<file path="config.mk">
export PLATFORM = asap7
export DESIGN_NAME = sr04_distance_filter
export DESIGN_NICKNAME = d
export VERILOG_FILES = /design/src/rtl/sr04_distance_filter.sv
export SDC_FILE = /design/constraint.sdc
export NUM_CORES = 1
export LEC_CHECK = 0
export BUFFER_PORTS_ARGS = -buffer_cell BUFx2_ASAP7_75t_R
export CAP_MARGIN = 20
export CORE_MARGIN = 1
export CORE_UTILIZATION = 25
export CORNER = BC
export CTS_CLUSTER_SIZE = 14
export DETAILED_ROUTE_END_ITERATION = 12
export SYNTH_ARGS = -nofsm -noshare
export SYNTH_HDL_FRONTEND = slang
export SYNTH_SLANG_ARGS = --single-unit
</file>
<file path="constraint.sdc">
# times in ps, capacitances in fF
create_clock -name clk -period 450 [get_ports clk]
set_input_delay 22.5 -clock clk [delete_from_list [all_inputs] [get_ports clk]]
set_output_delay 22.5 -clock clk [all_outputs]
set_load 10 [all_outputs]
</file>
<file path="src/rtl/sr04_distance_filter.sv">
// SR04 distance post-filter: range check, moving average over the last
// 2^AVG_LOG2 accepted samples, and sequential binary-to-BCD conversion.
module sr04_distance_filter #(
  parameter int unsigned AVG_LOG2 = 2,
  parameter int unsigned MIN_CM   = 2,
  parameter int unsigned MAX_CM   = 400
) (
  input  logic        clk,
  input  logic        reset,
  input  logic        i_dist_valid,
  input  logic [11:0] i_distance,
  output logic [11:0] o_distance,
  output logic [15:0] o_bcd,
  output logic        o_valid,
  output logic        o_busy,
  output logic        o_out_of_range
);

  localparam int unsigned Depth = 1 << AVG_LOG2;
  localparam int unsigned SumW  = 12 + AVG_LOG2;
  localparam int unsigned CntW  = AVG_LOG2 + 1;

  localparam logic [11:0]     MinCm   = 12'(MIN_CM);
  localparam logic [11:0]     MaxCm   = 12'(MAX_CM);
  localparam logic [CntW-1:0] CntFull = CntW'(Depth);

  localparam logic [1:0] StIdle    = 2'd0;
  localparam logic [1:0] StUpdate  = 2'd1;
  localparam logic [1:0] StConvert = 2'd2;
  localparam logic [1:0] StDone    = 2'd3;

  logic [1:0]          state_q, state_d;
  logic [11:0]         sample_q, sample_d;
  logic [11:0]         buf_q [Depth];
  logic [11:0]         buf_d [Depth];
  logic [SumW-1:0]     sum_q, sum_d;
  logic [AVG_LOG2-1:0] wr_ptr_q, wr_ptr_d;
  logic [CntW-1:0]     count_q, count_d;
  logic [11:0]         filt_q, filt_d;
  logic [11:0]         bin_q, bin_d;
  logic [15:0]         bcd_q, bcd_d;
  logic [3:0]          iter_q, iter_d;
  logic [11:0]         dist_q, dist_d;
  logic [15:0]         bcd_out_q, bcd_out_d;
  logic                valid_q, valid_d;
  logic                oor_q, oor_d;

  logic                in_range;
  logic [SumW-1:0]     sum_upd;
  logic [CntW-1:0]     count_upd;
  logic [11:0]         filt_upd;
  logic [15:0]         bcd_adj;
  logic [15:0]         bcd_sh;
  logic [11:0]         bin_sh;

  // Window update candidates for the latched sample, plus one double-dabble step.
  always_comb begin
    in_range  = (sample_q >= MinCm) && (sample_q <= MaxCm);
    sum_upd   = sum_q - SumW'(buf_q[wr_ptr_q]) + SumW'(sample_q);
    count_upd = (count_q == CntFull) ? count_q : count_q + 1'b1;
    // Pass raw samples through until the window holds a full set.
    filt_upd  = (count_upd < CntFull) ? sample_q : 12'(sum_upd >> AVG_LOG2);

    bcd_adj = bcd_q;
    for (int i = 0; i < 4; i++) begin
      if (bcd_q[4*i +: 4] >= 4'd5) bcd_adj[4*i +: 4] = bcd_q[4*i +: 4] + 4'd3;
    end
    bcd_sh = {bcd_adj[14:0], bin_q[11]};
    bin_sh = {bin_q[10:0], 1'b0};
  end

  // Next-state logic for the IDLE/UPDATE/CONVERT/DONE sequence.
  always_comb begin
    state_d   = state_q;
    sample_d  = sample_q;
    buf_d     = buf_q;
    sum_d     = sum_q;
    wr_ptr_d  = wr_ptr_q;
    count_d   = count_q;
    filt_d    = filt_q;
    bin_d     = bin_q;
    bcd_d     = bcd_q;
    iter_d    = iter_q;
    dist_d    = dist_q;
    bcd_out_d = bcd_out_q;
    valid_d   = 1'b0;
    oor_d     = oor_q;

    case (state_q)
      StIdle: begin
        if (i_dist_valid) begin
          sample_d = i_distance;
          state_d  = StUpdate;
        end
      end
      StUpdate: begin
        if (!in_range) begin
          oor_d   = 1'b1;
          state_d = StIdle;
        end else begin
          oor_d           = 1'b0;
          sum_d           = sum_upd;
          buf_d[wr_ptr_q] = sample_q;
          wr_ptr_d        = wr_ptr_q + 1'b1;
          count_d         = count_upd;
          filt_d          = filt_upd;
          bin_d           = filt_upd;
          bcd_d           = '0;
          iter_d          = '0;
          state_d         = StConvert;
        end
      end
      StConvert: begin
        bcd_d  = bcd_sh;
        bin_d  = bin_sh;
        iter_d = iter_q + 4'd1;
        if (iter_q == 4'd11) state_d = StDone;
      end
      StDone: begin
        dist_d    = filt_q;
        bcd_out_d = bcd_q;
        valid_d   = 1'b1;
        state_d   = StIdle;
      end
      default: state_d = StIdle;
    endcase
  end

  // State registers; reset abandons any conversion in flight.
  always_ff @(posedge clk or posedge reset) begin
    if (reset) begin
      state_q   <= StIdle;
      sample_q  <= '0;
      for (int unsigned i = 0; i < Depth; i++) buf_q[i] <= '0;
      sum_q     <= '0;
      wr_ptr_q  <= '0;
      count_q   <= '0;
      filt_q    <= '0;
      bin_q     <= '0;
      bcd_q     <= '0;
      iter_q    <= '0;
      dist_q    <= '0;
      bcd_out_q <= '0;
      valid_q   <= 1'b0;
      oor_q     <= 1'b0;
    end else begin
      state_q   <= state_d;
      sample_q  <= sample_d;
      buf_q     <= buf_d;
      sum_q     <= sum_d;
      wr_ptr_q  <= wr_ptr_d;
      count_q   <= count_d;
      filt_q    <= filt_d;
      bin_q     <= bin_d;
      bcd_q     <= bcd_d;
      iter_q    <= iter_d;
      dist_q    <= dist_d;
      bcd_out_q <= bcd_out_d;
      valid_q   <= valid_d;
      oor_q     <= oor_d;
    end
  end

  assign o_distance     = dist_q;
  assign o_bcd          = bcd_out_q;
  assign o_valid        = valid_q;
  assign o_busy         = (state_q != StIdle);
  assign o_out_of_range = oor_q;

endmodule

</file>
* Yosys cells after proc, flatten, opt, wreduce, memory -nomap -nowiden
Index checks and enable logic that the tools add are counted. Widths: inputs -> output; s select.
Storage, ports and cells: register bits after elaboration 155, input bits 15, output and inout port bits 31, word-level logic and storage cells 77
Operators by class: add/subtract/negate cells 9, order comparisons 9, equality and inequality tests 8, multiplexer cells 24, bitwise operators 1, reductions and logical operators 9
Operator list (number):
- $mux 12 | 5
- $bwmux 48 | 1
- $pmux 16 s2 | 1
- $bmux 12 s2 | 1
- $demux 12 s2 | 1
- $pmux 12 s2 | 1
- $ge 4x3->1 const B | 4
- $mux 16 | 1
- $mux 4 | 4
- $add 14x12->14 | 1
- $sub 14x12->14 | 1
- $add 4x2->4 const B | 3
- $ge 12x2->1 const B | 1
- $le 12x9->1 const B | 1
- $pmux 2 s4 | 1
- $pmux 4 s2 | 1
- $reduce_and 2->1 | 4
- $mux 2 | 3
- $mux 3 | 2
- $ne 2x2->1 const B | 3
- $add 4x1->4 const B | 1
- $eq 2x2->1 const B | 2
- $eq 4x4->1 const B | 1
- $reduce_bool 2->1 | 2
- other kinds (12) | 14

* Depth between registers and ports, before layout
Gate-level depths: netlist (run 1).
word-level depth 9, depth in mapped cells 17, mapped depth without buffers 14

* Worst setup path after synthesis (run 1)
Ideal clock, no wire load.
kind register to register, start point register wr_ptr_q[0], end point register sum_q[12], library setup time 14.7 ps, data arrival time 430.7 ps, setup slack 4.6 ps, cell stages (with the launch flop) 18, cells stage by stage DFFASRHQNx1 -> BUFx6f -> BUFx2 -> BUFx2 -> NAND2x1 -> OA211x2 -> AO21x1 -> FAx1 -> INVx1 -> FAx1 -> MAJx2 -> MAJx2 -> AO21x1 -> AND4x1 -> OA31x2 -> XNOR2x2 -> AND2x2 -> XNOR2x2
On the way: cells in the longest elaborated chain, start to end 6
Ends and longest elaborated chain:
- from (decl) | line 37 | logic [AVG_LOG2-1:0] wr_ptr_q, wr_ptr_d;
- from (signal assigned) | line 151 | wr_ptr_q <= wr_ptr_d;
- $not 2->3 (implied by the code) | line 59 | sum_upd = sum_q - SumW'(buf_q[wr_ptr_q]) + SumW'(sample_q);
- $bmux 12 s2 | line 59
- $mux 12 (implied by the code) (2 in a row) | line 59
- $sub 14x12->14 | line 59
- $add 14x12->14 | line 59
- to (signal assigned) | line 150 | sum_q <= sum_d;
- to (decl) | line 36 | logic [SumW-1:0] sum_q, sum_d;
Every way passes these cells. The select of a mux whose other input is x is not followed. A chain may end at the register's enable or synchronous reset.

* Worst setup path in the final report (run 1)
start point register wr_ptr_q[0], end point register filt_q[11]
On the way: cells in the longest elaborated chain, start to end 7
Ends and longest elaborated chain:
- $not 2->3 (implied by the code) | line 59
- $bmux 12 s2 | line 59
- $mux 12 (implied by the code) (2 in a row) | line 59
- $sub 14x12->14 | line 59
- $add 14x12->14 | line 59
- $mux 12 | line 62 | filt_upd = (count_upd < CntFull) ? sample_q : 12'(sum_upd >> AVG_LOG2);
- to (signal assigned) | line 153 | filt_q <= filt_d;
- to (decl) | line 39 | logic [11:0] filt_q, filt_d;
Every way passes these cells. The select of a mux whose other input is x is not followed.

==> results of run 1 <==
==> Yosys cell counts, types with 2 or more instances <==
master,instances
XOR2x2,7
OR4x1,2
AND3x2,2
AO221x1,3
AND2x2,51
OAI21x1,31
XNOR2x2,22
AOI211x1,4
OA21x2,75
BUFx3,9
AOI21x1,31
NAND2x1,98
NOR2x1,23
MAJx2,14
OR2x2,18
AND4x1,2
DFFASRHQNx1,155
OA211x2,25
OAI22x1,6
FAx1,12
AND3x1,12
INVx3,2
BUFx2,36
INVx1,80
XNOR2x1,9
NAND3x1,2
AND5x1,2
AO32x1,6
OR3x1,21
AO21x1,47
BUFx6f,7
==> cell families after synthesis <==
group | Yosys count
xor gates and xnor gates | 38
DFF | 155
and+or+nand+nor | 236
adders and majority gates | 26
other | 1
buffers and inverters | 139
AOI/OAI and AO/OA | 236
==> area by class of cell <==
| cell class | instances | area, µm² |
|---|---|---|
| tie cells | 155 | 6.78 |
| clock inverters | 8 | 0.700 |
| multi-input cells | 536 | 57.6 |
| fillers | 2249 | 348 |
| flip-flops and latches | 155 | 58.8 |
| clock buffers | 23 | 6.27 |
| repair buffers | 96 | 7.26 |
| well taps | 164 | 4.78 |
| inverters | 83 | 3.76 |
==> metrics by stage <==
stage                     hold WS [ps]  utilization [%]  setup slack (ps)  instance area (µm²)  power (µW)
after detailed placement          37.3             27.6              15.0                  136        2600
after global placement            37.0             27.6              23.1                  136        2590
after floorplan                   27.4                -              4.60                  132        2430
after CTS                        0.705             29.5              8.23                  146        3260
after global routing              1.02             29.6             0.329                  146        3370
final                             2.65             29.6              10.0                  146        3250
==> worst max-delay path: stages, from the launching register on <==
cell and delay [ps]:
DFFASRHQNx1 66, BUFx3 31, NAND2x1 7, OA211x2 25
AO21x1 20, FAx1 87, XNOR2x1 34, OR4x1 31
OR3x1 21, OA22x2 19, OA211x2 24, XNOR2x1 14
XNOR2x1 20, AO22x2 19
==> power breakdown <==
group,switching [µW],internal [µW],total [µW]
Combinational,942,896,1840
Clock,237,405,642
Sequential,147,627,774
Total,1330,1930,3250
==> timing repair <==
item | 4_1_cts | 5_1_grt
endpoints found under the setup margin | 0 | 7
setup buffers | 0 | 1
hold buffers | 37 | 0
hold endpoints to repair | 36 | 0
==> worst min path at each step <==
stage	startpoint	endpoint	slack (ps)
after floorplan	i_distance[0]	sample_q[0]	27
after global placement	bin_q[11]	bcd_q[0]	37
after detailed placement	bin_q[11]	bcd_q[0]	37
after CTS	i_distance[11]	sample_q[11]	0.7
after global routing	i_distance[11]	sample_q[11]	1
final	i_distance[11]	sample_q[11]	3
==> flip-flops by register name (all words and copies together), names as in the netlist, 2 cells and up <==
name	cells
bcd_q	16
bin_q	12
buf_q	48
count_q	3
filt_q	12
iter_q	4
o_bcd	16
o_distance	12
sample_q	12
state_q	2
sum_q	14
wr_ptr_q	2
==> layer usage <==
metal	global-route usage, %	up-vias
M1	-	2966
M2	12.1	4674
M3	9.76	256
M4	1.77	37
M5	0.692	0
M6	0	0
M7	0	-
==> impl_metrics.tcl, run 1 <==
set metrics [dict create \
    dp.cells 1151 \
    worst-endpoint-arrival_ps 482 \
    clk_pin_slew_worst_paths_ps 10 \
    reg2reg_depth 13 \
    core_um2 494 \
    final_antenna_net_count 0 \
    die_height_um 24.4 \
    fmax_ghz 2.27 \
    synth_seq_cells 155 \
    regToRegSetupSlack_ps 10 \
    cp_max_fo 13 \
    cts-root-buf "BUFx8" \
    synthSimpleGateAreaFrac_pct 16.8 \
    worstSetupStartpointType "flop" \
    syn_area_um2 125 \
    seq_area_frac_synth_pct 46.9 \
    synth_ff_type "DFFASRHQNx1" \
    routed_via_density 6.50 \
    synthArstFlopShare_pct 100 \
    synth_top_area_cell "DFFASRHQNx1" \
    drt-m2-wl_um 1030 \
    grt_max_degree 62 \
    rsz0062_at_grt "false" \
    cts_tree "done" \
    worstPathRequired_ps 492 \
    hp-class "input pin to flop" \
    hold_viol_final 0 \
    maxSlewViolCount 0 \
    peakVddDrop_uv 6100 \
    initial_utilization_pct 25.3 \
    crit_end "filt_q[11]" \
    cts_made_buffers 17 \
    r2r_start "wr_ptr_q[0]" \
    avgRoutedWirePerCell_um 1.93 \
    critPathCaptureType "flop" \
    grt_pass1_vias 7200 \
    grt_pass1_wl_um 3760 \
    antenna_cells 0 \
    post-route-min-period_ps 440 \
    die_x_um 24.4 \
    wl_um 2350 \
    final_cells 1220 \
    max-cap-violations 0 \
    powerDensity_nw_per_um2 22300 \
    startpoint "wr_ptr_q[0]" \
    synth_cell_types 48 \
    hold_depth 4 \
    r2r-end "filt_q[11]" \
    p_leak_uw 0.0744 \
    fin_skew_ps 7.50 \
    avgSynthCellArea_um2 0.151 \
    htreeDepth 4 \
    rows 82 \
    synth_comb_area_leader "compound AO/OA/AOI/OAI gates" \
    fin_nets 1071 \
    max-slew-margin-rel_pct 34.1 \
    die_area_um2 594 \
    area_growth_pct 16.6 \
    synth_compound_area_share_pct 20.8 \
    grt_overflow 0 \
    dr_wl_m3_um 1160 \
    layout_common_cells "155 x DFFASRHQNx1, 155 x TIEHIx1, 98 x NAND2x1, 84 x BUFx2, 79 x INVx1" \
    setup-tns-final_ps 0 \
    clkLatencyLatePin_ps 62 \
    post-route-period-util_pct 97.8 \
    ioPinCount 46 \
    critPathKind "flop to flop" \
    synthXorXnorAreaFrac_pct 4.97 \
    worst_pin_slew_ps 211 \
    drive_gt1_share_pct 33.6 \
    yosys.area.top_type_share_pct 46.9 \
    synth-adder-area-share_pct 3.42 \
    routed-wl-m4_um 142 \
    num_vias 7933 \
    synth_area_leaders "DFFASRHQNx1 47%, NAND2x1 6.8%, OA21x2 6.1%, AND2x2 3.6%, AO21x1 3.3%" \
    drtIter0Drc 168 \
    port_buffers 45 \
    drcViolationCount 0 \
    topRoutingLayerUsed "M5" \
    outcome "completed" \
    cts_resized 0 \
    grt_usage_pct 4.97 \
    syn-instance-count 831 \
    first_pass_iters 4 \
    cts.sink_count 155 \
    dpl.hpwl_um 1640 \
    place.gp.congestion 0.556 \
    ctsLongestPathBuffers 2 \
    yosysWarnings 1 \
    setup_viol_count_final 0 \
]
(Power assumes the default switching activity.)
==> run 2: changes to the inputs <==
Settings changed: CELL_PAD_IN_SITES_DETAIL_PLACEMENT set to 1, CELL_PAD_IN_SITES_GLOBAL_PLACEMENT set to 2, PLACE_DENSITY_LB_ADDON set to 0.1.
==> impl_metrics.tcl, run 2 (same netlist as run 1, synthesis figures left out) <==
set metrics [dict create \
    timing.final.ws_setup_ps 14.5 \
    r2r-end "filt_q[11]" \
    crit_family "compound AO/OA/AOI/OAI gates" \
    max-slew-margin-rel_pct 58.2 \
    setup_viol_count_final 0 \
    pre_cts_ws_ps 20.3 \
    dp.cells 1156 \
    r2r_start "wr_ptr_q[0]" \
    die_area_um2 594 \
    worstPathRequired_ps 494 \
    startpoint "wr_ptr_q[0]" \
    dpl.hpwl_um 1980 \
    powerDensity_nw_per_um2 22400 \
    grt_pass1_vias 7469 \
    cts_made_buffers 17 \
    clk_pin_slew_worst_paths_ps 11 \
    drive_gt1_share_pct 34.1 \
    core_um2 494 \
    place.gp.congestion 0.538 \
    max-cap-violations 0 \
    maxSlewViolCount 0 \
    outcome "completed" \
    routed-wl-m4_um 92 \
    wl_um 2880 \
    hp-class "input pin to flop" \
    crit_path_frequent_cell "XNOR2x1" \
    grt_util_m3_pct 12.2 \
    htreeDepth 4 \
    p_leak_uw 0.0753 \
    critPathCaptureType "flop" \
    grt_use_m4_pct 1.60 \
    drt-m2-wl_um 1290 \
    fin_nets 1078 \
    final_antenna_net_count 0 \
    hold_viol_final 0 \
    grt_usage_pct 6.21 \
    ioPinCount 46 \
    initial_utilization_pct 25.3 \
    clkLatencyLatePin_ps 64 \
    reg2reg_depth 13 \
    die_height_um 24.4 \
    avgRoutedWirePerCell_um 2.35 \
    area_growth_pct 17.3 \
    cts.sink_count 155 \
    fmax_ghz 2.30 \
    critPathKind "flop to flop" \
    worst-endpoint-arrival_ps 480 \
    post-route-period-util_pct 96.8 \
    crit_buf_inv 1 \
    rsz0062_at_grt "false" \
    cts_setup_buffers 0 \
    peakVddDrop_uv 3980 \
    first_pass_iters 3 \
    drtIter0Drc 176 \
    final_cells 1228 \
    grt_max_degree 51 \
    layout_common_cells "155 x DFFASRHQNx1, 155 x TIEHIx1, 98 x NAND2x1, 88 x BUFx2, 79 x INVx1" \
    antenna_cells 0 \
    grt-busiest-layer "M2" \
    grtUsagem2_pct 14.6 \
    final_util_pct 29.7 \
    num_vias 8007 \
    fin_skew_ps 7.77 \
    slowest_delay_ps 87 \
    routed_via_density 6.52 \
    ctsLongestPathBuffers 2 \
    dr_wl_m3_um 1430 \
    crit_chain "BUFx6f -> NAND2x1 -> OA211x2 -> AO21x1 -> FAx1 -> XNOR2x1 -> OR4x1 -> OR3x1 -> OA22x2 -> OA211x2 -> XNOR2x1 -> XNOR2x1 -> AO22x2" \
    grt_pass1_wl_um 4430 \
    worst_pin_slew_ps 134 \
    crit_end "filt_q[11]" \
    rows 82 \
    setup-tns-final_ps 0 \
    die_x_um 24.4 \
    cp_slowest_cell "FAx1" \
    post-route-min-period_ps 436 \
    regMostFlops "buf_q" \
    largest_reg_flops 48 \
    cts-root-buf "BUFx8" \
    drcViolationCount 0 \
    path_depth 13 \
    cts_tree "done" \
    cp_max_fo 31 \
    port_buffers 45 \
    grt_overflow 0 \
    worstSetupStartpointType "flop" \
    regToRegSetupSlack_ps 14 \
]
[run 2: layout make-up]
class | count | area (µm²)
clock buffer | 24 | 6.28
tap | 164 | 4.78
tie | 155 | 6.78
inverter | 83 | 3.76
sequential | 155 | 58.8
timing repair buffer | 103 | 8.18
clock inverter | 8 | 0.714
fill | 2591 | 347
multi-input combinational | 536 | 57.6
[run 2: what timing repair did]
action | CTS | global route
hold buffers | 40 | 0
resized for setup | 0 | 0
endpoints found under the hold margin | 40 | 0
[run 2: worst reg2reg max path: stages (launching register included)]
cell and delay [ps]:
DFFASRHQNx1 59, BUFx6f 27, NAND2x1 16, OA211x2 26
AO21x1 19, FAx1 87, XNOR2x1 34, OR4x1 31
OR3x1 22, OA22x2 19, OA211x2 24, XNOR2x1 14
XNOR2x1 20, AO22x2 19
[run 2: through the flow]
| step | total power (µW) | area [µm²] | hold slack, ps |
|---|---|---|---|
| 4_1_cts | 3330 | 147 | 1.76 |
| 3_5_place_dp | 2650 | 137 | 37.4 |
| 3_3_place_gp | 2650 | 137 | 38.5 |
| 5_1_grt | 3430 | 147 | 5.32 |
| 2_1_floorplan | 2430 | 132 | 27.4 |
| 6_report | 3280 | 147 | 5.89 |
[run 2: worst min path at each step]
| stage | cells past startpoint | to | slack (ps) | startpoint |
|---|---|---|---|---|
| after floorplan | 1 | sample_q[0] | 27 | i_distance[0] |
| final | 4 | state_q[0] | 6 | i_dist_valid |
| after global placement | 1 | bcd_q[0] | 38 | bin_q[11] |
| after global routing | 5 | sample_q[9] | 5 | i_distance[9] |
| after detailed placement | 2 | sum_q[0] | 37 | reset |
| after CTS | 5 | sample_q[1] | 2 | i_distance[1] |
[run 2: report_power, final]
part,internal [µW],switching (µW)
sequential,627,136
clock,404,245
combinational,900,971
[run 2: metal layers]
metal,part of all wire [%],vias up
M2,45,4823
M3,50,158
M5,2.3,0
M1,-,2984
M7,0,-
M4,3.2,42
M6,0,0
